This design was run with a modified .lib file in place of the original IHP SG13G2 PDK's. Gate delays, capacitances and power were changed (see the excerpt below), so these are not the results of the original IHP SG13G2. The PDK's .lef, .gds and wire RC files are unchanged.

==> src/rtl/memory_access_if.sv <==
`default_nettype none
// ============================================================================
// Module      : memory_access_if
// Description : Bundle of signals between the memory stage and its neighbours:
//               the incoming memory-stage instruction, the pipeline control
//               lines, the data-bus request/response pair and the write-back
//               bundle.
//               master : the memory-stage controller (memory_access)
//               slave  : the surrounding pipeline and data memory
// Revision    : 1.0  initial release
// ============================================================================
interface memory_access_if #(
    parameter int XLEN = 64
);
    // Memory-stage instruction
    logic            in_valid;
    logic [XLEN-1:0] in_pc;
    logic [4:0]      in_rd;
    logic            in_wen;
    logic [XLEN-1:0] in_alu;
    logic [XLEN-1:0] in_store_data;
    logic            in_mem_read;
    logic            in_mem_write;
    logic [1:0]      in_size;
    logic            in_unsigned;
    // Pipeline control
    logic            flush_M;
    logic            stall_W;
    logic            stall_M;
    // Data bus
    logic            dreq_valid;
    logic [XLEN-1:0] dreq_addr;
    logic [1:0]      dreq_size;
    logic [7:0]      dreq_strobe;
    logic [XLEN-1:0] dreq_data;
    logic            dresp_data_ok;
    logic [XLEN-1:0] dresp_data;
    // Write-back bundle
    logic            out_valid;
    logic [XLEN-1:0] out_pc;
    logic [4:0]      out_rd;
    logic            out_wen;
    logic [XLEN-1:0] out_wdata;
    logic            misalign;

    modport master (
        input  in_valid, in_pc, in_rd, in_wen, in_alu, in_store_data,
               in_mem_read, in_mem_write, in_size, in_unsigned,
               flush_M, stall_W, dresp_data_ok, dresp_data,
        output stall_M, dreq_valid, dreq_addr, dreq_size, dreq_strobe, dreq_data,
               out_valid, out_pc, out_rd, out_wen, out_wdata, misalign
    );

    modport slave (
        output in_valid, in_pc, in_rd, in_wen, in_alu, in_store_data,
               in_mem_read, in_mem_write, in_size, in_unsigned,
               flush_M, stall_W, dresp_data_ok, dresp_data,
        input  stall_M, dreq_valid, dreq_addr, dreq_size, dreq_strobe, dreq_data,
               out_valid, out_pc, out_rd, out_wen, out_wdata, misalign
    );
endinterface
`default_nettype wire

==> src/rtl/memory_access.sv <==
`default_nettype none
// ============================================================================
// Module      : memory_access
// Description : Memory-stage datapath and data-bus controller. Issues at most
//               one bus transaction per load/store, aligns and extends load
//               data, and produces the write-back bundle. Stalls upstream
//               stages while a transaction is outstanding.
// Ports       : clk    - pipeline clock
//               reset  - asynchronous, active-low reset
//               bus    - memory_access_if.master (instruction in, data bus,
//                        pipeline control, write-back bundle out)
// Revision    : 1.0  initial release
// ============================================================================
module memory_access #(
    parameter int XLEN = 64
) (
    input  logic            clk,
    input  logic            reset,
    memory_access_if.master bus
);

    typedef enum logic [1:0] {
        IDLE = 2'd0,
        BUSY = 2'd1,
        HOLD = 2'd2
    } state_t;

    state_t          r_state;
    state_t          w_next;

    logic [XLEN-1:0] r_addr;
    logic [XLEN-1:0] r_pc;
    logic [XLEN-1:0] r_data;
    logic [XLEN-1:0] r_result;
    logic [1:0]      r_size;
    logic [4:0]      r_rd;
    logic [7:0]      r_strobe;
    logic            r_unsigned;
    logic            r_wen;
    logic            r_load;
    logic            r_dropped;

    logic            w_mem;
    logic            w_misalign;
    logic            w_accept;
    logic [7:0]      w_strobe_base;
    logic [7:0]      w_req_strobe;
    logic [XLEN-1:0] w_req_data;
    logic [XLEN-1:0] w_field;
    logic [XLEN-1:0] w_load_ext;

    assign w_mem = bus.in_valid & (bus.in_mem_read | bus.in_mem_write);

    // Address must be a multiple of the access size
    always_comb begin
        case (bus.in_size)
            2'd0:    w_misalign = 1'b0;
            2'd1:    w_misalign = bus.in_alu[0];
            2'd2:    w_misalign = |bus.in_alu[1:0];
            default: w_misalign = |bus.in_alu[2:0];
        endcase
    end

    always_comb begin
        case (bus.in_size)
            2'd0:    w_strobe_base = 8'h01;
            2'd1:    w_strobe_base = 8'h03;
            2'd2:    w_strobe_base = 8'h0F;
            default: w_strobe_base = 8'hFF;
        endcase
    end

    assign w_req_strobe = w_strobe_base << bus.in_alu[2:0];
    assign w_req_data   = bus.in_store_data << {bus.in_alu[2:0], 3'b000};

    // Load alignment uses the latched address so the response may arrive late
    assign w_field = bus.dresp_data >> {r_addr[2:0], 3'b000};

    always_comb begin
        case (r_size)
            2'd0: w_load_ext = r_unsigned ? {{(XLEN-8){1'b0}}, w_field[7:0]}
                                          : {{(XLEN-8){w_field[7]}}, w_field[7:0]};
            2'd1: w_load_ext = r_unsigned ? {{(XLEN-16){1'b0}}, w_field[15:0]}
                                          : {{(XLEN-16){w_field[15]}}, w_field[15:0]};
            2'd2: w_load_ext = r_unsigned ? {{(XLEN-32){1'b0}}, w_field[31:0]}
                                          : {{(XLEN-32){w_field[31]}}, w_field[31:0]};
            default: w_load_ext = w_field;
        endcase
    end

    always_ff @(posedge clk or negedge reset) begin
        if (!reset) begin
            r_state    <= IDLE;
            r_addr     <= '0;
            r_pc       <= '0;
            r_data     <= '0;
            r_result   <= '0;
            r_size     <= 2'd0;
            r_rd       <= 5'd0;
            r_strobe   <= 8'h00;
            r_unsigned <= 1'b0;
            r_wen      <= 1'b0;
            r_load     <= 1'b0;
            r_dropped  <= 1'b0;
        end else begin
            r_state <= w_next;
            if (w_accept) begin
                r_addr     <= bus.in_alu;
                r_pc       <= bus.in_pc;
                r_data     <= w_req_data;
                r_size     <= bus.in_size;
                r_rd       <= bus.in_rd;
                r_strobe   <= bus.in_mem_write ? w_req_strobe : 8'h00;
                r_unsigned <= bus.in_unsigned;
                // A store never writes the register file
                r_wen      <= bus.in_wen & ~bus.in_mem_write;
                r_load     <= ~bus.in_mem_write;
                r_dropped  <= 1'b0;
            end
            if ((r_state == BUSY) && bus.dresp_data_ok) begin
                r_result <= r_load ? w_load_ext : '0;
            end
            // The bus cannot be aborted, so a squash is remembered instead
            if (((r_state == BUSY) || (r_state == HOLD)) && bus.flush_M) begin
                r_dropped <= 1'b1;
            end
        end
    end

    always_comb begin
        w_next          = r_state;
        w_accept        = 1'b0;
        bus.dreq_valid  = 1'b0;
        bus.dreq_addr   = r_addr;
        bus.dreq_size   = r_size;
        bus.dreq_strobe = r_strobe;
        bus.dreq_data   = r_data;
        bus.stall_M     = 1'b0;
        bus.out_valid   = 1'b0;
        bus.out_pc      = bus.in_pc;
        bus.out_rd      = bus.in_rd;
        bus.out_wen     = bus.in_wen;
        bus.out_wdata   = bus.in_alu;
        bus.misalign    = 1'b0;

        case (r_state)
            IDLE: begin
                if (!bus.flush_M) begin
                    if (w_mem && w_misalign) begin
                        bus.out_valid = 1'b1;
                        bus.out_wen   = 1'b0;
                        bus.misalign  = 1'b1;
                    end else if (w_mem) begin
                        w_accept    = 1'b1;
                        w_next      = BUSY;
                        bus.stall_M = 1'b1;
                    end else begin
                        bus.out_valid = bus.in_valid;
                    end
                end
            end
            BUSY: begin
                bus.dreq_valid = 1'b1;
                bus.stall_M    = 1'b1;
                if (bus.dresp_data_ok) begin
                    w_next = HOLD;
                end
            end
            HOLD: begin
                bus.out_valid = ~r_dropped & ~bus.flush_M;
                bus.out_pc    = r_pc;
                bus.out_rd    = r_rd;
                bus.out_wen   = r_wen;
                bus.out_wdata = r_result;
                if (!bus.stall_W) begin
                    w_next = IDLE;
                end
            end
            default: w_next = IDLE;
        endcase

        // Outputs are forced quiet for as long as reset is held
        if (!reset) begin
            w_accept        = 1'b0;
            bus.dreq_valid  = 1'b0;
            bus.dreq_addr   = '0;
            bus.dreq_size   = 2'd0;
            bus.dreq_strobe = 8'h00;
            bus.dreq_data   = '0;
            bus.stall_M     = 1'b0;
            bus.out_valid   = 1'b0;
            bus.out_pc      = '0;
            bus.out_rd      = 5'd0;
            bus.out_wen     = 1'b0;
            bus.out_wdata   = '0;
            bus.misalign    = 1'b0;
        end
    end

endmodule
`default_nettype wire
==> src/flat_wrapper.sv <==
// flat-port wrapper written by rule: the top's interface ports become plain ports
module memory_access_flat 
#(
    parameter int XLEN = 64
)
  (clk, reset, bus_in_valid, bus_in_pc, bus_in_rd, bus_in_wen, bus_in_alu, bus_in_store_data, bus_in_mem_read, bus_in_mem_write, bus_in_size, bus_in_unsigned, bus_flush_M, bus_stall_W, bus_dresp_data_ok, bus_dresp_data, bus_stall_M, bus_dreq_valid, bus_dreq_addr, bus_dreq_size, bus_dreq_strobe, bus_dreq_data, bus_out_valid, bus_out_pc, bus_out_rd, bus_out_wen, bus_out_wdata, bus_misalign);
  memory_access_if #(.XLEN(XLEN)) bus_i ();
  input  logic clk;
  input  logic reset;
  input wire logic [$bits(bus_i.in_valid)-1:0] bus_in_valid;
  input wire logic [$bits(bus_i.in_pc)-1:0] bus_in_pc;
  input wire logic [$bits(bus_i.in_rd)-1:0] bus_in_rd;
  input wire logic [$bits(bus_i.in_wen)-1:0] bus_in_wen;
  input wire logic [$bits(bus_i.in_alu)-1:0] bus_in_alu;
  input wire logic [$bits(bus_i.in_store_data)-1:0] bus_in_store_data;
  input wire logic [$bits(bus_i.in_mem_read)-1:0] bus_in_mem_read;
  input wire logic [$bits(bus_i.in_mem_write)-1:0] bus_in_mem_write;
  input wire logic [$bits(bus_i.in_size)-1:0] bus_in_size;
  input wire logic [$bits(bus_i.in_unsigned)-1:0] bus_in_unsigned;
  input wire logic [$bits(bus_i.flush_M)-1:0] bus_flush_M;
  input wire logic [$bits(bus_i.stall_W)-1:0] bus_stall_W;
  input wire logic [$bits(bus_i.dresp_data_ok)-1:0] bus_dresp_data_ok;
  input wire logic [$bits(bus_i.dresp_data)-1:0] bus_dresp_data;
  output wire logic [$bits(bus_i.stall_M)-1:0] bus_stall_M;
  output wire logic [$bits(bus_i.dreq_valid)-1:0] bus_dreq_valid;
  output wire logic [$bits(bus_i.dreq_addr)-1:0] bus_dreq_addr;
  output wire logic [$bits(bus_i.dreq_size)-1:0] bus_dreq_size;
  output wire logic [$bits(bus_i.dreq_strobe)-1:0] bus_dreq_strobe;
  output wire logic [$bits(bus_i.dreq_data)-1:0] bus_dreq_data;
  output wire logic [$bits(bus_i.out_valid)-1:0] bus_out_valid;
  output wire logic [$bits(bus_i.out_pc)-1:0] bus_out_pc;
  output wire logic [$bits(bus_i.out_rd)-1:0] bus_out_rd;
  output wire logic [$bits(bus_i.out_wen)-1:0] bus_out_wen;
  output wire logic [$bits(bus_i.out_wdata)-1:0] bus_out_wdata;
  output wire logic [$bits(bus_i.misalign)-1:0] bus_misalign;
  assign bus_i.in_valid = bus_in_valid;
  assign bus_i.in_pc = bus_in_pc;
  assign bus_i.in_rd = bus_in_rd;
  assign bus_i.in_wen = bus_in_wen;
  assign bus_i.in_alu = bus_in_alu;
  assign bus_i.in_store_data = bus_in_store_data;
  assign bus_i.in_mem_read = bus_in_mem_read;
  assign bus_i.in_mem_write = bus_in_mem_write;
  assign bus_i.in_size = bus_in_size;
  assign bus_i.in_unsigned = bus_in_unsigned;
  assign bus_i.flush_M = bus_flush_M;
  assign bus_i.stall_W = bus_stall_W;
  assign bus_i.dresp_data_ok = bus_dresp_data_ok;
  assign bus_i.dresp_data = bus_dresp_data;
  assign bus_stall_M = bus_i.stall_M;
  assign bus_dreq_valid = bus_i.dreq_valid;
  assign bus_dreq_addr = bus_i.dreq_addr;
  assign bus_dreq_size = bus_i.dreq_size;
  assign bus_dreq_strobe = bus_i.dreq_strobe;
  assign bus_dreq_data = bus_i.dreq_data;
  assign bus_out_valid = bus_i.out_valid;
  assign bus_out_pc = bus_i.out_pc;
  assign bus_out_rd = bus_i.out_rd;
  assign bus_out_wen = bus_i.out_wen;
  assign bus_out_wdata = bus_i.out_wdata;
  assign bus_misalign = bus_i.misalign;
  memory_access #(.XLEN(XLEN)) u_core (.clk(clk), .reset(reset), .bus(bus_i));
endmodule
==> config.mk <==
export PLATFORM = ihp-sg13g2
export DESIGN_NAME = memory_access_flat
export DESIGN_NICKNAME = d
export VERILOG_FILES = /design/src/rtl/memory_access_if.sv /design/src/rtl/memory_access.sv /design/src/flat_wrapper.sv
export SDC_FILE = /design/constraint.sdc
export NUM_CORES = 1
export LEC_CHECK = 0
export BUFFER_PORTS_ARGS = -buffer_cell sg13g2_buf_2
export CAP_MARGIN = 20
export CORE_ASPECT_RATIO = 1.25
export CORE_MARGIN = 35
export CORE_UTILIZATION = 25
export CTS_BUF_LIST = sg13g2_buf_4 sg13g2_buf_8
export DETAILED_ROUTE_END_ITERATION = 7
export LIB_FILES = /design/modified/sg13g2_stdcell_typ_1p20V_25C.lib
export PLACE_DENSITY = 0.49
export SLEW_MARGIN = 20
export SYNTH_ARGS = -nofsm -noshare
export SYNTH_HDL_FRONTEND = slang
export SYNTH_SLANG_ARGS = --single-unit
==> constraint.sdc <==
create_clock -name clk -period 4.85 [get_ports clk]
set_input_delay 0.97 -clock clk [delete_from_list [all_inputs] [get_ports clk]]
set_output_delay 0.97 -clock clk [all_outputs]
set_load 0.05 [all_outputs]
==> ihp-sg13g2_excerpts/config.mk <==
# Some lines of ihp-sg13g2/config.mk
# A value set with ?= is a default, which the design's own settings replace.
export DONT_USE_CELLS += \
sg13g2_lgcp_1 \
sg13g2_sighold \
sg13g2_slgcp_1 \
sg13g2_dfrbp_2
export MIN_ROUTING_LAYER    ?= Metal2
export MAX_ROUTING_LAYER    ?= Metal5
==> ihp-sg13g2_excerpts/tech.lef <==
# Some lines of ihp-sg13g2/lef/sg13g2_tech.lef
LAYER Metal2
  TYPE ROUTING ;
  DIRECTION VERTICAL ;
  PITCH 0.48 ;
  WIDTH 0.20 ;
END Metal2
LAYER Metal3
  TYPE ROUTING ;
  DIRECTION HORIZONTAL ;
  PITCH 0.42 ;
  WIDTH 0.20 ;
END Metal3
LAYER Metal4
  TYPE ROUTING ;
  DIRECTION VERTICAL ;
  PITCH 0.48 ;
  WIDTH 0.20 ;
END Metal4
LAYER Metal5
  TYPE ROUTING ;
  DIRECTION HORIZONTAL ;
  PITCH 0.42 ;
  WIDTH 0.20 ;
END Metal5
# Some lines of ihp-sg13g2/lef/sg13g2_stdcell.lef
SITE CoreSite
  CLASS CORE ;
  SIZE 0.48 BY 3.78 ;
END CoreSite
==> ihp-sg13g2_excerpts/setRC.tcl <==
# Some lines of ihp-sg13g2/setRC.tcl
# Resistance in kohm and capacitance in pF, per um of wire. Final timing uses extracted values instead.
set_layer_rc -layer Metal2 -resistance 2.53519E-03 -capacitance 1.69121E-04
set_layer_rc -layer Metal3 -resistance 1.54329E-03 -capacitance 1.82832E-04
set_layer_rc -layer Metal4 -resistance 6.31424E-04 -capacitance 1.66454E-04
set_layer_rc -layer Metal5 -resistance 6.84051E-04 -capacitance 8.57431E-05
set_wire_rc -signal -resistance 2.07259E-03 -capacitance 1.73072E-04
set_wire_rc -clock -resistance 2.48603E-03 -capacitance 1.44812E-04
==> ihp-sg13g2_excerpts/modified/cells.lib <==
/* Modified .lib (not the original IHP SG13G2 values) */
/* Excerpt of the modified library that the flow read. It holds, for a selection of cell families,
   the type with the most total area after synthesis of run 1. Some cells of the worst setup path
   after synthesis of run 1 are included. Delay tables are given for some arcs of that path, cut to
   the rows and columns near its slews and loads. Where several tables fit an arc's edges, the
   slowest sets its delay; tables that set no delay on this path are left out. The other tables are
   samples, cut to their first index points. Other cells, attributes and tables are omitted. */
/* /design/modified/sg13g2_stdcell_typ_1p20V_25C.lib (modified) */
library (sg13g2_stdcell_typ_1p20V_25C) {
  delay_model : table_lookup;
  capacitive_load_unit (1,pf);
  leakage_power_unit : "1pW";
  time_unit : "1ns";
  voltage_unit : "1V";
  nom_voltage : 1.2;
  power_lut_template (POWER_7x7ds1) {
    variable_1 : input_transition_time;
    variable_2 : total_output_net_capacitance;
  }
  lu_table_template (TIMING_DELAY_7x7ds1) {
    variable_1 : input_net_transition;
    variable_2 : total_output_net_capacitance;
  }
  power_lut_template (passive_POWER_7x1ds1) {
    variable_1 : input_transition_time;
  }
  cell (sg13g2_a22oi_1) {
    area : 10.8486;
    cell_leakage_power : 59.712;
    pin (Y) {
      direction : "output";
      function : "!((A1*A2)+(B1*B2))";
      max_capacitance : 0.3;
      timing () {
        related_pin : "B1";
        timing_sense : negative_unate;
        timing_type : combinational;
        when : "(A1 * !A2)";
        cell_rise (TIMING_DELAY_7x7ds1) {
          index_1 ("0.0186, 0.0966");
          index_2 ("0.001, 0.0234, 0.039");
          values ( \
            "0.0661342, 0.219571, 0.324204", \
            "0.101609, 0.261263, 0.36622" \
          );
        }
      }
    }
    pin (A1) {
      direction : "input";
      capacitance : 0.00322775;
    }
    pin (A2) {
      direction : "input";
      capacitance : 0.00321952;
    }
    pin (B1) {
      direction : "input";
      capacitance : 0.00315938;
    }
    pin (B2) {
      direction : "input";
      capacitance : 0.00313601;
    }
  }
  cell (sg13g2_and2_1) {
    area : 9.072;
    cell_leakage_power : 101.831;
    pin (X) {
      direction : "output";
      function : "(A*B)";
      max_capacitance : 0.3;
      timing () {
        related_pin : "A";
        timing_sense : positive_unate;
        timing_type : combinational;
        cell_rise (TIMING_DELAY_7x7ds1) {
          index_1 ("0.0186, 0.0966");
          index_2 ("0.001, 0.0234");
          values ( \
            "0.0981203, 0.199921", \
            "0.145761, 0.249003" \
          );
        }
      }
      internal_power () {
        related_pin : "B";
        rise_power (POWER_7x7ds1) {
          index_1 ("0.0186, 0.0966, 0.174");
          index_2 ("0.001, 0.0234, 0.039");
          values ( \
            "0.00731058, 0.00768711, 0.0076893", \
            "0.00707993, 0.00741699, 0.00750712", \
            "0.00703792, 0.00731889, 0.00735141" \
          );
        }
      }
    }
    pin (A) {
      direction : "input";
      capacitance : 0.00300022;
    }
    pin (B) {
      direction : "input";
      capacitance : 0.00299262;
    }
  }
  cell (sg13g2_buf_16) {
    area : 45.36;
    cell_leakage_power : 928.211;
    pin (X) {
      direction : "output";
      function : "A";
      max_capacitance : 4.8;
      timing () {
        related_pin : "A";
        timing_sense : positive_unate;
        timing_type : combinational;
        cell_fall (TIMING_DELAY_7x7ds1) {
          index_1 ("0.0186, 0.0966");
          index_2 ("0.001, 0.3744");
          values ( \
            "0.0770099, 0.158063", \
            "0.122192, 0.204823" \
          );
        }
      }
    }
    pin (A) {
      direction : "input";
      capacitance : 0.0144924;
    }
  }
  cell (sg13g2_buf_4) {
    area : 14.5152;
    pin (X) {
      direction : "output";
      function : "A";
      max_capacitance : 1.2;
      timing () {
        related_pin : "A";
        timing_sense : positive_unate;
        timing_type : combinational;
        cell_fall (TIMING_DELAY_7x7ds1) {
          index_1 ("0.0186, 0.0966");
          index_2 ("0.001, 0.0936");
          values ( \
            "0.0761824, 0.154508", \
            "0.121811, 0.201367" \
          );
        }
      }
    }
    pin (A) {
      direction : "input";
      capacitance : 0.00314683;
    }
  }
  cell (sg13g2_buf_8) {
    area : 23.5872;
    pin (X) {
      direction : "output";
      function : "A";
      max_capacitance : 2.4;
      timing () {
        related_pin : "A";
        timing_sense : positive_unate;
        timing_type : combinational;
        cell_fall (TIMING_DELAY_7x7ds1) {
          index_1 ("0.0186, 0.0966, 0.174");
          index_2 ("0.001, 0.1872, 0.312");
          values ( \
            "0.0769098, 0.156872, 0.200448", \
            "0.122242, 0.20368, 0.247329", \
            "0.152423, 0.236502, 0.280169" \
          );
        }
      }
    }
    pin (A) {
      direction : "input";
      capacitance : 0.00728091;
    }
  }
  cell (sg13g2_dfrbpq_1) {
    area : 48.9888;
    cell_leakage_power : 301.204;
    pin (Q) {
      direction : "output";
      function : "IQ";
      max_capacitance : 0.3;
      timing () {
        related_pin : "CLK";
        timing_sense : non_unate;
        timing_type : rising_edge;
        cell_rise (TIMING_DELAY_7x7ds1) {
          index_1 ("0.0186, 0.0966");
          index_2 ("0.001, 0.0234, 0.039");
          values ( \
            "0.242284, 0.343412, 0.410552", \
            "0.300519, 0.402538, 0.469858" \
          );
        }
      }
    }
    pin (CLK) {
      direction : "input";
      capacitance : 0.00304665;
      internal_power () {
        rise_power (passive_POWER_7x1ds1) {
          index_1 ("0.0186, 0.0966");
          values ( \
            "0.00927931, 0.00895482" \
          );
        }
      }
    }
    pin (D) {
      direction : "input";
      capacitance : 0.00156158;
    }
    pin (RESET_B) {
      direction : "input";
      capacitance : 0.00559533;
    }
    ff (IQ,IQN) {
      clear : "RESET_B'";
      clocked_on : "CLK";
      next_state : "D";
    }
  }
  cell (sg13g2_inv_1) {
    area : 5.4432;
    cell_leakage_power : 40.9521;
    pin (Y) {
      direction : "output";
      function : "!(A)";
      max_capacitance : 0.3;
      timing () {
        related_pin : "A";
        timing_sense : negative_unate;
        timing_type : combinational;
        cell_rise (TIMING_DELAY_7x7ds1) {
          index_1 ("0.0186, 0.0966, 0.174");
          index_2 ("0.001, 0.0234, 0.039");
          values ( \
            "0.0316696, 0.130741, 0.197331", \
            "0.0613434, 0.196164, 0.265407", \
            "0.0761673, 0.247986, 0.325305" \
          );
        }
      }
    }
    pin (A) {
      direction : "input";
      capacitance : 0.00309685;
    }
  }
  cell (sg13g2_mux2_1) {
    area : 18.144;
    cell_leakage_power : 194.608;
    pin (X) {
      direction : "output";
      function : "(!S*A0)+(S*A1)";
      max_capacitance : 0.3;
      timing () {
        related_pin : "A0";
        timing_sense : positive_unate;
        timing_type : combinational;
        cell_rise (TIMING_DELAY_7x7ds1) {
          index_1 ("0.0186, 0.0966");
          index_2 ("0.001, 0.0234");
          values ( \
            "0.0832059, 0.157582", \
            "0.120608, 0.195335" \
          );
        }
      }
      internal_power () {
        related_pin : "S";
        rise_power (POWER_7x7ds1) {
          index_1 ("0.0186, 0.0966, 0.174");
          index_2 ("0.001, 0.0234");
          values ( \
            "0.0135244, 0.0140915", \
            "0.0133883, 0.0139266", \
            "0.0133418, 0.0137746" \
          );
        }
      }
    }
    pin (A0) {
      direction : "input";
      capacitance : 0.00314202;
    }
    pin (A1) {
      direction : "input";
      capacitance : 0.00325961;
    }
    pin (S) {
      direction : "input";
      capacitance : 0.00570685;
    }
  }
  cell (sg13g2_nand2_1) {
    area : 7.2576;
    cell_leakage_power : 41.4353;
    pin (Y) {
      direction : "output";
      function : "!(A*B)";
      max_capacitance : 0.3;
    }
    pin (A) {
      direction : "input";
      capacitance : 0.00305909;
    }
    pin (B) {
      direction : "input";
      capacitance : 0.00315681;
    }
  }
  cell (sg13g2_nand3_1) {
    area : 9.072;
    pin (Y) {
      direction : "output";
      function : "!(A*B*C)";
      max_capacitance : 0.3;
      timing () {
        related_pin : "B";
        timing_sense : negative_unate;
        timing_type : combinational;
        cell_fall (TIMING_DELAY_7x7ds1) {
          index_1 ("0.0186, 0.0966");
          index_2 ("0.001, 0.0234, 0.039");
          values ( \
            "0.0634446, 0.224485, 0.335156", \
            "0.0943681, 0.265447, 0.376677" \
          );
        }
      }
    }
    pin (A) {
      direction : "input";
      capacitance : 0.00305256;
    }
    pin (B) {
      direction : "input";
      capacitance : 0.00319006;
    }
    pin (C) {
      direction : "input";
      capacitance : 0.00315792;
    }
  }
  cell (sg13g2_nor2_1) {
    area : 7.2576;
    cell_leakage_power : 74.6312;
    pin (Y) {
      direction : "output";
      function : "!(A+B)";
      max_capacitance : 0.3;
      timing () {
        related_pin : "A";
        timing_sense : negative_unate;
        timing_type : combinational;
        cell_rise (TIMING_DELAY_7x7ds1) {
          index_1 ("0.0186, 0.0966, 0.174");
          index_2 ("0.001, 0.0234, 0.039");
          values ( \
            "0.0457232, 0.18848, 0.286339", \
            "0.0715156, 0.222404, 0.320592", \
            "0.0855301, 0.252004, 0.351444" \
          );
        }
      }
    }
    pin (A) {
      direction : "input";
      capacitance : 0.00349678;
    }
    pin (B) {
      direction : "input";
      capacitance : 0.00335692;
    }
  }
  cell (sg13g2_o21ai_1) {
    area : 9.072;
    cell_leakage_power : 92.4472;
    pin (Y) {
      direction : "output";
      function : "!((A1+A2)*B1)";
      max_capacitance : 0.3;
      timing () {
        related_pin : "A1";
        timing_sense : negative_unate;
        timing_type : combinational;
        cell_rise (TIMING_DELAY_7x7ds1) {
          index_1 ("0.0186, 0.0966");
          index_2 ("0.001, 0.0234, 0.039");
          values ( \
            "0.0721888, 0.241517, 0.357463", \
            "0.102976, 0.276515, 0.392766" \
          );
        }
      }
    }
    pin (A1) {
      direction : "input";
      capacitance : 0.00350641;
    }
    pin (A2) {
      direction : "input";
      capacitance : 0.00347422;
    }
    pin (B1) {
      direction : "input";
      capacitance : 0.00333802;
    }
  }
  cell (sg13g2_or2_1) {
    area : 9.072;
    cell_leakage_power : 54.0006;
    pin (X) {
      direction : "output";
      function : "(A+B)";
      max_capacitance : 0.3;
      timing () {
        related_pin : "A";
        timing_sense : positive_unate;
        timing_type : combinational;
        cell_fall (TIMING_DELAY_7x7ds1) {
          index_1 ("0.0186, 0.0966");
          index_2 ("0.001, 0.0234");
          values ( \
            "0.151147, 0.256523", \
            "0.199003, 0.30572" \
          );
        }
      }
    }
    pin (A) {
      direction : "input";
      capacitance : 0.00251812;
    }
    pin (B) {
      direction : "input";
      capacitance : 0.00234306;
    }
  }
}
Results with the modified .lib:
* After elaboration in Yosys (flattened, before gate mapping) *
Index checks and enable logic that the tools add are counted.

cells by class
  multiply operators = 0
  reductions and logical operators = 11
  divide/modulo/power cells = 0
  add/sub/neg operators = 0
  shifts and indexed selects = 3
  muxes and demuxes = 48
  bitwise gates (word level) = 7
  magnitude comparators = 0
  equality and inequality tests = 11

operators by type and width
  operator                                                                 number
  64-bit 2-to-1 mux                                                        10
  64-bit case mux with 3 select lines                                      1
  64-bit by 6-bit left shift with 64-bit output                            1
  64-bit by 6-bit >> shifter with 64-bit output                            1
  8-bit case mux with 3 select lines                                       1
  1-bit 2-to-1 mux                                                         21
  8-bit 2-to-1 mux                                                         2
  2-bit 2-to-1 mux                                                         6
  5-bit 2-to-1 mux                                                         2
  2-bit inequality test, second input constant                             4
  8-bit by 3-bit left shift with 8-bit output                              1
  2-bit by 1-bit equality test with 1-bit output, second input constant    3
  2-bit equality test, second input constant                               3
  2-bit logical NOT                                                        3
  1-bit case mux with 2 select lines                                       3
  2-bit case mux with 3 select lines                                       1
  5-bit AND reduction                                                      1
  1-bit AND                                                                3
  1-bit logical AND                                                        3
  1-bit NOT                                                                3
  1-bit case mux with 3 select lines                                       1
  3-bit OR reduction                                                       1
  2-bit by 1-bit inequality test with 1-bit output, second input constant  1
  2-bit nonzero test                                                       1
  3 further kinds                                                          3

storage, ports and cells
  bits in read-only memories = 0
  output and inout bits = 276
  input bits = 273
  bits in writable memories = 0
  memories = 0
  bits in latches = 0
  register bits after elaboration = 277

* Logic depth before layout (Yosys ltp) *
Gate-level depths: netlist of run 1.

  depth after elaboration = 9
  mapped depth = 10
  mapped depth without buffers = 5

* Worst setup path before layout of run 1 *
OpenSTA, ideal clock, no wires.

  path kind = input -> output
  start point = input port bus_in_size[0]
  end point = output port bus_stall_M
  buffers on the path = 6
  data arrival time = 2160 ps
  data required time = 3880 ps
  stages = 10
  path slack = 1720 ps
  cell sequence = buf_8 -> or2_1 -> a22oi_1 -> buf_2 -> nand3_1 -> buf_4 -> buf_16 -> buf_8 -> buf_8 -> nand2b_1

between the ends
  longest elaborated chain between the ends = 7
  elaborated cells between the ends (all ways) = 9
  classes of those cells = 2 x eq/ne; 5 x mux; 2 x reduce/logical

ends and longest elaborated chain
  item                                               RTL line              text
  from (decl)                                        flat_wrapper.sv:18    input wire logic [$bits(bus_i.in_size)-1:0] bus_in_size;
  2-bit equality test, or another cell as far along  memory_access.sv:56   case (bus.in_size)
  1-bit case mux with 3 select lines *               memory_access.sv:56
  1-bit logical AND *                                memory_access.sv:149  if (w_mem && w_misalign) begin
  1-bit 2-to-1 mux *                                 memory_access.sv:149
  1-bit 2-to-1 mux *                                 memory_access.sv:148  if (!bus.flush_M) begin
  1-bit case mux with 2 select lines *               memory_access.sv:146  case (r_state)
  1-bit 2-to-1 mux *                                 memory_access.sv:183  if (!reset) begin
  to (decl)                                          flat_wrapper.sv:24    output wire logic [$bits(bus_i.stall_M)-1:0] bus_stall_M;

Mark *: on every way between the ends. The rest lies on a longest branch, timed or not.

* Worst setup path in the final report of run 1 *
  start point = register u_core.r_state[1]
  end point = output port bus_out_pc[37]

between the ends
  longest elaborated chain between the ends = 3

ends and longest elaborated chain
  item                    RTL line              text
  from (decl)             memory_access.sv:28   state_t r_state;
  from (signal assigned)  memory_access.sv:106  r_state <= w_next;
  2-bit equality test     memory_access.sv:146
  64-bit 2-to-1 mux       memory_access.sv:146
  64-bit 2-to-1 mux       memory_access.sv:183
  to (decl)               flat_wrapper.sv:31    output wire logic [$bits(bus_i.out_pc)-1:0] bus_out_pc;

Every way passes these cells.

* The excerpt's cells in the synthesized netlist of run 1 *
instances and area
  cell                           number  area (sq um)
  dfrbpq_1                       277     13569.9
  mux2_1                         421     7638.6
  and2_1                         281     2549.2
  nand2_1                        160     1161.2
  a22oi_1                        98      1063.2
  o21ai_1                        107     970.7
  buf_16                         16      725.8
  buf_8                          19      448.2
  buf_4                          30      435.5
  nor2_1                         57      413.7
  nand3_1                        19      172.4
  or2_1                          13      117.9
  inv_1                          10      54.4
  types not in the excerpt (19)  301     3028.2
  all cells                      1809    32348.9

* Slew, load and delay along the worst setup path after synthesis of run 1 *
OpenSTA, ideal clock, no wires.

start of the path
  path kind = input -> output
  input arrival = 0.9700 ns

arc by arc
  cell      arc      edge in and out  input slew (ns)  fanout  output load (pF)  cell delay (ns)
  buf_8     A to X   fall to fall     0.0000           9       0.0271            0.0773
  or2_1     A to X   fall to fall     0.0306           1       0.0030            0.1680
  a22oi_1   B1 to Y  fall to rise     0.0460           1       0.0023            0.0874
  buf_2     A to X   rise to rise     0.0735           5       0.0157            0.1283
  nand3_1   B to Y   rise to fall     0.0554           1       0.0030            0.0929
  buf_4     A to X   fall to fall     0.0738           3       0.0244            0.1285
  buf_16    A to X   fall to fall     0.0428           7       0.0406            0.0997
  buf_8     A to X   fall to fall     0.0297           10      0.0386            0.0995
  buf_8     A to X   fall to fall     0.0369           10      0.0334            0.1015
  nand2b_1  B to Y   fall to rise     0.0349           1       0.0500            0.2067

at the end point
  data arrival time = 2.1598 ns
  data required time = 3.8800 ns
  path slack = 1.7202 ns

Results with the modified .lib:
==> impl_metrics.yaml, run 1 <==
status:
  status: "complete, no violations"
cts:
  h-tree-depth: 3
  cts_tree: "done"
  worst_setup_hold_path_clk_slew_ps: 40
  cts_post_setup_buffers_inserted: 0
  cts_sinks: 277
  clock_tree.buffer_depth: 3
  clockRootBuffer: "sg13g2_buf_8"
  worstSkewPairLatency_ps: 390
  resized_cells_post_cts: 0
  numCtsBuffers: 46
  ctsHoldBuffers: 0
floorplanning:
  design.portCount: 549
  chipHeight_microns: 472
  die_w_microns: 392
  row_count: 105
  nWellTaps: 0
  effective_utilization_at_floorplan_pct: 25.3
  coreArea_sq_um: 128000
  fp.dieArea_sq_um: 185000
power:
  share_comb_of_total_power_pct: 32.9
  switching_share_pct: 29.1
  peak_ir_drop_on_the_vdd_network_uv: 5530
  internal-power_w: 0.00538
  power-per-cell-area_nw_per_um2: 200
  power_frac_clock_pct: 20.7
  leakage_power_of_the_design_nw: 4360
  seq_power_share_pct: 46.4
  power.net_switching_w: 0.00222
synthesis:
  synth-compound-area-share_pct: 8.85
  synth.net_count: 2082
  synth.mux.area_fraction_pct: 24.7
  yosysWarnings: 1
  syn_area_sq_um: 32400
  synthDistinctLibCells: 32
  synth-seq-cells: 277
  xor_xnor_fraction_of_synth_area_pct: 0
  share_of_synthesized_area_occupied_by_flip_flops_and_latches_pct: 41.9
  post_synth_inst_count: 1809
  syn_area_per_cell_sq_um: 17.9
  synthSimpleGateAreaFrac_pct: 16.1
  synth_comb_area_leader: "multiplexers"
routing:
  wl_metal2_microns: 61800
  drt-total-wl_microns: 112000
  drtPass1Iterations: 4
  metal4_wirelength_microns: 2490
  drcViolationCount: 0
  route.detailed.wl_per_inst_microns: 44.7
  detailed_route_via_count: 15900
  dr_wl_metal3_microns: 47400
  detailedRoute.firstIterationViolations: 960
  avgViaCountPerCell: 6.35
  drtAntennaViolNets: 0
worst_setup_path:
  critical_path_class: "reg -> out"
  critical_path.startpoint_type: "flip-flop"
  critical_path_required_ps: 3880
  worst-path-max-fanout: 8
  crit_path_end_kind: "output pin"
  cp.arrival_ps: 2660
timing:
  share_of_the_cycle_needed_by_the_critical_path_after_routing_pct: 74.9
  report.final.slew_viol_count: 0
  postLayoutSetupSlackWorst_ps: 1220
  grt_setup_unrepaired: "no"
  final.min_clock_period_ps: 3630
  worst_slew_margin_rel_pct: 72.2
  timing.final.hold_violations: 0
  final_layout_setup_total_negative_slack_ps: 0
  report.final.setup_viol: 0
  max_clock_freq_mhz: 275
  fin_worst_skew_ps: 13.1
  tightestPinTransition_ps: 698
  drv_fanout: 0
finish:
  area_growth_pct: 17.6
  antennaDiodeCount: 0
  post-route-cell-area_sq_um: 38000
  finish.cell_count_without_fillers: 2503
  post_route_cells_drive_above_1_share_pct: 24.8
  final_nets: 2765
place:
  dpl.hpwl_microns: 96800
  dp.cells: 2444
  detailed_place.area_sq_um: 36700
  total_of_buffers_placed_on_input_and_output_ports: 548
  place.gp.congestion: 0.606
  preCtsSetupSlack_ps: 1200
worst_hold_path:
  hold_class: "reg -> reg"
global_routing:
  grt_max_degree: 9
  first_global_vias: 16800
  number_of_antenna_violations_at_the_first_check_in_global_routing: 0
  global_route.usage.total_pct: 7.56
  grt_first_pass_wirelength_microns: 152000
  overflow: 0
job:
  max_cap_viol_count: 0
[per-layer routing]
metal / track usage [%] / part of all wire (%)
Metal4: 0.164 / 2.2
Metal5: 0 / 0.032
Metal2: 19.4 / 55
Metal3: 11.5 / 42
[cell families after synthesis]
logic type      count (synthesis)
flops                         277
compound gates                281
buf+inv                       209
mux                           431
simple gates                  611
[layout make-up]
type / count / area, sq um
Clock inverter: 3 / 25.4
Multi-Input combinational cell: 1323 / 16100
Sequential cell: 277 / 13600
Fill cell: 8610 / 89600
Timing Repair Buffer: 832 / 7040
Inverter: 12 / 72.6
Clock buffer: 56 / 1280
[synth_stat cells (all sizes together)]
master,instances,area (sq um)
mux2,422,7660
and2,281,2550
dfrbpq,277,13600
buf,197,2650
nand2,160,1160
o21ai,107,971
a22oi,98,1060
nor2,59,435
a21oi,41,377
nor3,40,370
a21o,31,394
nand3,19,172
nand2b,17,154
nor2b,15,136
or2,13,118
inv,12,72.6
mux4,9,343
a221oi,4,58.1
nand3b,4,50.8
nor4,2,32.7
and3,1,12.7
[sequential cells by signal, indices dropped and copies added (netlist names), 2 cells and up]
register         cells
u_core.r_pc         64
u_core.r_data       64
u_core.r_size        2
u_core.r_addr       64
u_core.r_state       2
u_core.r_strobe      8
u_core.r_result     64
u_core.r_rd          5
[layout by cell type (no fill, tap or decap), drive strengths merged]
cell type	count
buf	888
mux2	422
and2	281
dfrbpq	277
nand2	160
o21ai	107
a22oi	98
nor2	59
a21oi	41
nor3	40
a21o	31
nand3	19
nand2b	17
nor2b	15
inv	15
or2	13
mux4	9
nand3b	4
a221oi	4
nor4	2
and3	1
[critical path, stage by stage (launching register included)]
cell	delay (ps)
sg13g2_dfrbpq_1	380
sg13g2_nand2b_1	490
sg13g2_buf_1	260
sg13g2_buf_1	270
sg13g2_buf_1	300
sg13g2_mux2_1	220
sg13g2_and2_1	140
sg13g2_buf_2	190
[path summary, 6_finish.rpt]
kind                                   startpoint             endpoint  slack [ps]  cells after the start
worst max register to register   u_core.r_addr[1]  u_core.r_result[36]        2220                      7
worst min-delay path             u_core.r_data[2]     u_core.r_data[2]         430                      2
worst min register to register   u_core.r_data[2]     u_core.r_data[2]         430                      2
min in group asynchronous                   reset    u_core.r_state[0]        1210                      2
worst max-delay path            u_core.r_state[1]       bus_out_pc[37]        1220                      7
max in group asynchronous                   reset  u_core.r_result[59]        2120                      7
[power groups by stage]
| stage | logic (W) | clock network, W | registers [W] |
|---|---|---|---|
| 4_1_cts | 0.00252 | 0.00161 | 0.00354 |
| 6_report | 0.00250 | 0.00158 | 0.00353 |
| 3_5_place_dp | 0.00251 | 0 | 0.00357 |
| 2_1_floorplan | 0.00198 | 0 | 0.00343 |
| 3_3_place_gp | 0.00249 | 0 | 0.00356 |
| 5_1_grt | 0.00267 | 0.00169 | 0.00358 |
[stage by stage]
stage / hold WS, ps / total power, W / utilization (%)
6_report: 426 / 0.00761 / 29.8
5_1_grt: 451 / 0.00794 / 29.8
4_1_cts: 432 / 0.00766 / 29.8
3_5_place_dp: 413 / 0.00608 / 28.8
3_3_place_gp: 407 / 0.00605 / 28.8
2_1_floorplan: 391 / 0.00541 / -
Power figures use the tool's default switching activity.
==> run 2, diff against run 1 <==
==> constraint.sdc (replaced) <==
create_clock -name clk -period 3.8 [get_ports clk]
set_input_delay 0.76 -clock clk [delete_from_list [all_inputs] [get_ports clk]]
set_output_delay 0.76 -clock clk [all_outputs]
set_load 0.05 [all_outputs]
Results with the modified .lib:
==> run 2 against run 1 <==
  * Cell count about the same
  * Critical path type unchanged
  * Routed wire length is essentially flat
  * Power is 28% higher
  * Global-route usage barely moved
  * Sequential share of layout area is 0.058 points lower
  * Highest routed layer unchanged
  * Clock-buffer cell count unchanged
  * Non-clock buffer count is the same
  * Combinational power grew 28%
  * Register-to-register slack worse by 1100 ps
==> impl_metrics.yaml, run 2 (synthesis gave the netlist of run 1 again) <==
worst_setup_path:
  crit-reg2reg-capture: "u_core.r_result[32]"
  critical_path_buf_inv_count: 4
  critical_path.startpoint_type: "flip-flop"
  timing.critical_path.from: "u_core.r_state[0]"
  cp_top_family: "buffers and inverters"
  crit_chain: "nand2b_1 -> buf_1 -> buf_2 -> buf_1 -> mux2_1 -> and2_1 -> buf_2"
  critical_path_required_ps: 3040
  r2r_setup_slack_ps: 1120
  timing.critical_path.slowest_cell_delay_ps: 390
  worst-path-max-fanout: 8
  critical_path_class: "reg -> out"
  cp.arrival_ps: 2560
  reg2reg_depth: 8
  timing.rr.start: "u_core.r_addr[1]"
  crit_path_end_kind: "output pin"
  worst_path_max_delay_cell: "sg13g2_dfrbpq_1"
cts:
  worst_setup_hold_path_clk_slew_ps: 40
  worstSkewPairLatency_ps: 410
  h-tree-depth: 3
  cts_sinks: 277
  resized_cells_post_cts: 0
  ctsHoldBuffers: 0
  clockRootBuffer: "sg13g2_buf_8"
  cts_post_setup_buffers_inserted: 0
  numCtsBuffers: 46
  clock_tree.buffer_depth: 3
  cts_tree: "done"
power:
  post_route_total_power_w: 0.00973
  power-per-cell-area_nw_per_um2: 255
  leakage_power_of_the_design_nw: 4360
  peak_ir_drop_on_the_vdd_network_uv: 5220
status:
  status: "complete, no violations"
routing:
  drt-total-wl_microns: 112000
  drcViolationCount: 0
  drtPass1Iterations: 5
  drtAntennaViolNets: 0
  route.detailed.wl_per_inst_microns: 44.6
  avgViaCountPerCell: 6.34
  detailed_route_via_count: 15900
  detailedRoute.firstIterationViolations: 860
floorplanning:
  chipHeight_microns: 472
  die_w_microns: 392
  effective_utilization_at_floorplan_pct: 25.3
  nWellTaps: 0
  row_count: 105
  coreArea_sq_um: 128000
  design.portCount: 549
  fp.dieArea_sq_um: 185000
global_routing:
  grt_first_pass_wirelength_microns: 151000
  number_of_antenna_violations_at_the_first_check_in_global_routing: 0
  global_route.usage.metal4_pct: 0.160
  overflow: 0
  grt_most_used_layer: "Metal2"
  global_route.usage.total_pct: 7.57
  grt_util_metal3_pct: 11.6
  first_global_vias: 16600
  grt_max_degree: 9
  groute.layer.metal2.usage_pct: 19.3
timing:
  final_layout_setup_total_negative_slack_ps: 0
  postLayoutSetupSlackWorst_ps: 482
  final.min_clock_period_ps: 3320
  max_clock_freq_mhz: 301
  timing.final.hold_violations: 0
  report.final.slew_viol_count: 0
  grt_setup_unrepaired: "no"
  report.final.setup_viol: 0
  fin_worst_skew_ps: 15.4
  worst_slew_margin_rel_pct: 69.3
  share_of_the_cycle_needed_by_the_critical_path_after_routing_pct: 87.3
  drv_fanout: 0
  tightestPinTransition_ps: 770
  final.hold.worst_slack_ps: 425
finish:
  antennaDiodeCount: 0
  post-route-cell-area_sq_um: 38100
  highest_count_cells_in_the_layout_ignoring_fill_and_taps: "586 x sg13g2_buf_2, 421 x sg13g2_mux2_1, 281 x sg13g2_and2_1"
  filler_cells: 8619
  layout.cells.most_common: "sg13g2_buf_2"
  post_route_cells_drive_above_1_share_pct: 26.1
  area_growth_pct: 17.8
  final_nets: 2765
job:
  max_cap_viol_count: 0
worst_hold_path:
  worstHoldPathCells: 2
  min-delay-start: "u_core.r_data[15]"
  hold_class: "reg -> reg"
  worstHoldEndpoint: "u_core.r_data[15]"
place:
  preCtsSetupSlack_ps: 626
  place.gp.congestion: 0.606
  total_of_buffers_placed_on_input_and_output_ports: 548
  detailed_place.area_sq_um: 36800
  dpl.hpwl_microns: 96500
==> run 2: changes by cell type in the layout (fill, tap and decap cells not counted) <==
cell          change
sg13g2_buf_1     -33
sg13g2_buf_4      -1
sg13g2_buf_8      +1
sg13g2_buf_2     +33
sg13g2_inv_2      -1
==> run 2: how the worst max path moves through the flow <==
| stage | to | slack, ps | depth (start not counted) |
|---|---|---|---|
| final | bus_out_wdata[55] | 480 | 7 |
| after CTS | bus_out_wdata[57] | 370 | 7 |
| after global placement | bus_dreq_data[1] | 630 | 6 |
| after global routing | bus_out_wdata[55] | 210 | 7 |
| after floorplan | bus_stall_M | 1090 | 10 |
| after detailed placement | bus_dreq_data[1] | 630 | 6 |
==> run 2: report_power, final <==
part | switching, W | internal, W
Clock | 0.000839 | 0.00119
Combinational | 0.00168 | 0.00153
Sequential | 0.000323 | 0.00417
==> run 2: stage by stage <==
step           util, %  instances
3_5_place_dp      28.8       2444
5_1_grt           29.9       2502
3_3_place_gp      28.8       2444
6_report          29.9       2502
4_1_cts           29.9       2502
2_1_floorplan        -       1809
==> run 2: final cells by class <==
type,instances,area [sq um],share of cell area (%)
multi-input combinational,1323,16100,42.1
sequential,277,13600,35.6
timing repair buffer,832,7100,18.6
clock buffer,56,1280,3.37
inverter,12,72.6,0.190
clock inverter,2,18.1,0.0476
==> run 2: worst register-to-register path, stage by stage (launching register included) <==
cell	delay, ps
sg13g2_dfrbpq_1	340
sg13g2_buf_1	300
sg13g2_mux2_1	260
sg13g2_a221oi_1	190
sg13g2_nor3_2	120
sg13g2_a221oi_1	640
sg13g2_buf_2	330
sg13g2_buf_1	200
sg13g2_a22oi_1	100
==> run 2: layer usage <==
layer | share of wire, % | vias to the layer above | wire length, microns
Metal2 | 55 | 7641 | 61300
Metal3 | 43 | 353 | 47500
Metal1 | - | 7860 | -
Metal5 | 0.0045 | - | 5
Metal4 | 2.6 | 2 | 2880
==> run 3, diff against run 2 <==
--- a/config.mk
+++ b/config.mk
@@ -5,7 +5,7 @@
 export SDC_FILE = /design/constraint.sdc
 export NUM_CORES = 1
 export LEC_CHECK = 0
-export BUFFER_PORTS_ARGS = -buffer_cell sg13g2_buf_2
+export BUFFER_PORTS_ARGS = -buffer_cell sg13g2_buf_4
 export CAP_MARGIN = 20
 export CORE_ASPECT_RATIO = 1.25
 export CORE_MARGIN = 35
@@ -14,6 +14,7 @@
 export DETAILED_ROUTE_END_ITERATION = 7
 export LIB_FILES = /design/modified/sg13g2_stdcell_typ_1p20V_25C.lib
 export PLACE_DENSITY = 0.49
+export REMOVE_ABC_BUFFERS = 1
 export SLEW_MARGIN = 20
 export SYNTH_ARGS = -nofsm -noshare
 export SYNTH_HDL_FRONTEND = slang
Results with the modified .lib:
==> run 3 against run 2 <==
  * Worst setup slack improved by 150 ps
  * Power rose by 2.4%
  * Core utilization rose by 2.3 points
  * Register-to-register slack got worse by 160 ps
  * Clock skew rose by 1.8 ps
  * Global-route usage fell by 0.088 points
  * Critical path depth rose by 1
  * Largest cell class unchanged
  * Largest power group unchanged
==> impl_metrics.yaml, run 3 (synthesis gave the netlist of run 1 again) <==
timing:
  grt_setup_unrepaired: "no"
  share_of_the_cycle_needed_by_the_critical_path_after_routing_pct: 83.4
  max_clock_freq_mhz: 316
  final_layout_setup_total_negative_slack_ps: 0
  timing.final.hold_violations: 0
  tightestPinTransition_ps: 881
  drv_fanout: 0
  worst_slew_margin_rel_pct: 64.9
  fin_worst_skew_ps: 17.2
  final.min_clock_period_ps: 3170
  postLayoutSetupSlackWorst_ps: 631
  report.final.setup_viol: 0
  report.final.slew_viol_count: 0
cts:
  resized_cells_post_cts: 0
  h-tree-depth: 3
  ctsHoldBuffers: 0
  clockRootBuffer: "sg13g2_buf_8"
  cts_sinks: 277
  clock_tree.buffer_depth: 3
  numCtsBuffers: 46
  worst_setup_hold_path_clk_slew_ps: 40
  cts_post_setup_buffers_inserted: 0
  cts_tree: "done"
  worstSkewPairLatency_ps: 390
routing:
  dr_wl_metal3_microns: 57100
  drcViolationCount: 0
  wl_metal2_microns: 51000
  drtAntennaViolNets: 0
  drt-total-wl_microns: 109000
  detailedRoute.firstIterationViolations: 633
  drtPass1Iterations: 4
  detailed_route_via_count: 15300
  route.detailed.wl_per_inst_microns: 43.6
  avgViaCountPerCell: 6.09
  metal4_wirelength_microns: 1170
worst_setup_path:
  timing.critical_path.slowest_cell_delay_ps: 360
  r2r_setup_slack_ps: 960
  reg2reg_depth: 7
  timing.rr.start: "u_core.r_addr[1]"
  critical_path_required_ps: 3040
  crit_path_end_kind: "output pin"
  critical_path.startpoint_type: "flip-flop"
  cp.arrival_ps: 2410
  worst_path_most_repeated_cell: "sg13g2_buf_1"
  timing.critical_path.from: "u_core.r_state[0]"
  worst_path_max_delay_cell: "sg13g2_dfrbpq_1"
  crit-reg2reg-capture: "u_core.r_result[32]"
  critical_path_class: "reg -> out"
  worst-path-max-fanout: 8
  crit_chain: "nand2b_1 -> buf_2 -> buf_1 -> buf_1 -> buf_1 -> mux2_1 -> and2_1 -> buf_4"
power:
  peak_ir_drop_on_the_vdd_network_uv: 6770
  post_route_total_power_w: 0.00996
  leakage_power_of_the_design_nw: 4270
  power-per-cell-area_nw_per_um2: 242
worst_hold_path:
  min-delay-start: "u_core.r_data[60]"
  worstHoldPathCells: 2
  hold_class: "reg -> reg"
  worstHoldEndpoint: "u_core.r_data[60]"
job:
  max_cap_viol_count: 0
floorplanning:
  nWellTaps: 0
  chipHeight_microns: 472
  design.portCount: 549
  effective_utilization_at_floorplan_pct: 25.3
  row_count: 105
  die_w_microns: 392
  fp.dieArea_sq_um: 185000
  coreArea_sq_um: 128000
finish:
  area_growth_pct: 27.1
  final_nets: 2767
  finish.cell_count_without_fillers: 2507
  highest_count_cells_in_the_layout_ignoring_fill_and_taps: "557 x sg13g2_buf_4, 421 x sg13g2_mux2_1, 281 x sg13g2_and2_1"
  layout.cells.most_common: "sg13g2_buf_4"
  antennaDiodeCount: 0
  post_route_cells_drive_above_1_share_pct: 25.2
global_routing:
  grt_max_degree: 9
  grt_first_pass_wirelength_microns: 151000
  first_global_vias: 17000
  global_route.usage.total_pct: 7.48
  overflow: 0
  number_of_antenna_violations_at_the_first_check_in_global_routing: 0
place:
  dp.cells: 2446
  total_of_buffers_placed_on_input_and_output_ports: 548
  preCtsSetupSlack_ps: 687
  place.gp.congestion: 0.631
  dpl.hpwl_microns: 94900
status:
  status: "complete, no violations"
run 3: changes by cell type in the layout (fill, tap and decap cells not counted), sizes merged:
cell  delta
buf      +6
inv      -1
run 3: metrics by stage:
stage	instance area, sq um	utilization, %	hold slack (ps)
2_1_floorplan	29700	-	391
3_3_place_gp	39800	31.2	408
3_5_place_dp	39800	31.2	416
4_1_cts	41100	32.2	433
5_1_grt	41100	32.2	450
6_report	41100	32.2	429
run 3: how the worst max path moves through the flow:
stage                              endpoint  slack (ps)  cells past startpoint
after global routing         bus_out_pc[19]         340                      7
after detailed placement    u_core.r_pc[34]         690                     10
after floorplan                 bus_stall_M       -9800                      4
after global placement      u_core.r_pc[57]         750                     10
final                        bus_out_pc[15]         630                      8
after CTS                 bus_out_wdata[42]         480                      7
run 3: where the power goes:
part,internal [W],switching (W),total (W)
Combinational,0.00174,0.00165,0.00340
Clock,0.00122,0.000842,0.00207
Sequential,0.00417,0.000331,0.00450
run 3: layout make-up:
cell class / instances / area, sq um
Multi-Input combinational cell: 1323 / 16100
Fill cell: 8393 / 86500
Timing Repair Buffer: 834 / 10100
Clock inverter: 1 / 10.9
Inverter: 12 / 72.6
Sequential cell: 277 / 13600
Clock buffer: 60 / 1330
run 3: per-layer routing:
metal / part of all wire (%) / vias up / global-route usage (%)
Metal1: - / 7870 / -
Metal2: 47 / 7209 / 15.8
Metal3: 52 / 175 / 14.1
Metal4: 1.1 / 8 / 0.139
Metal5: 0.074 / - / 0
run 3: critical path, delay by kind of cell, from the launching register on:
family,cells,cell delay [ps]
buf+inv,5,1140
mux,1,250
simple gates,2,260
flops,1,360
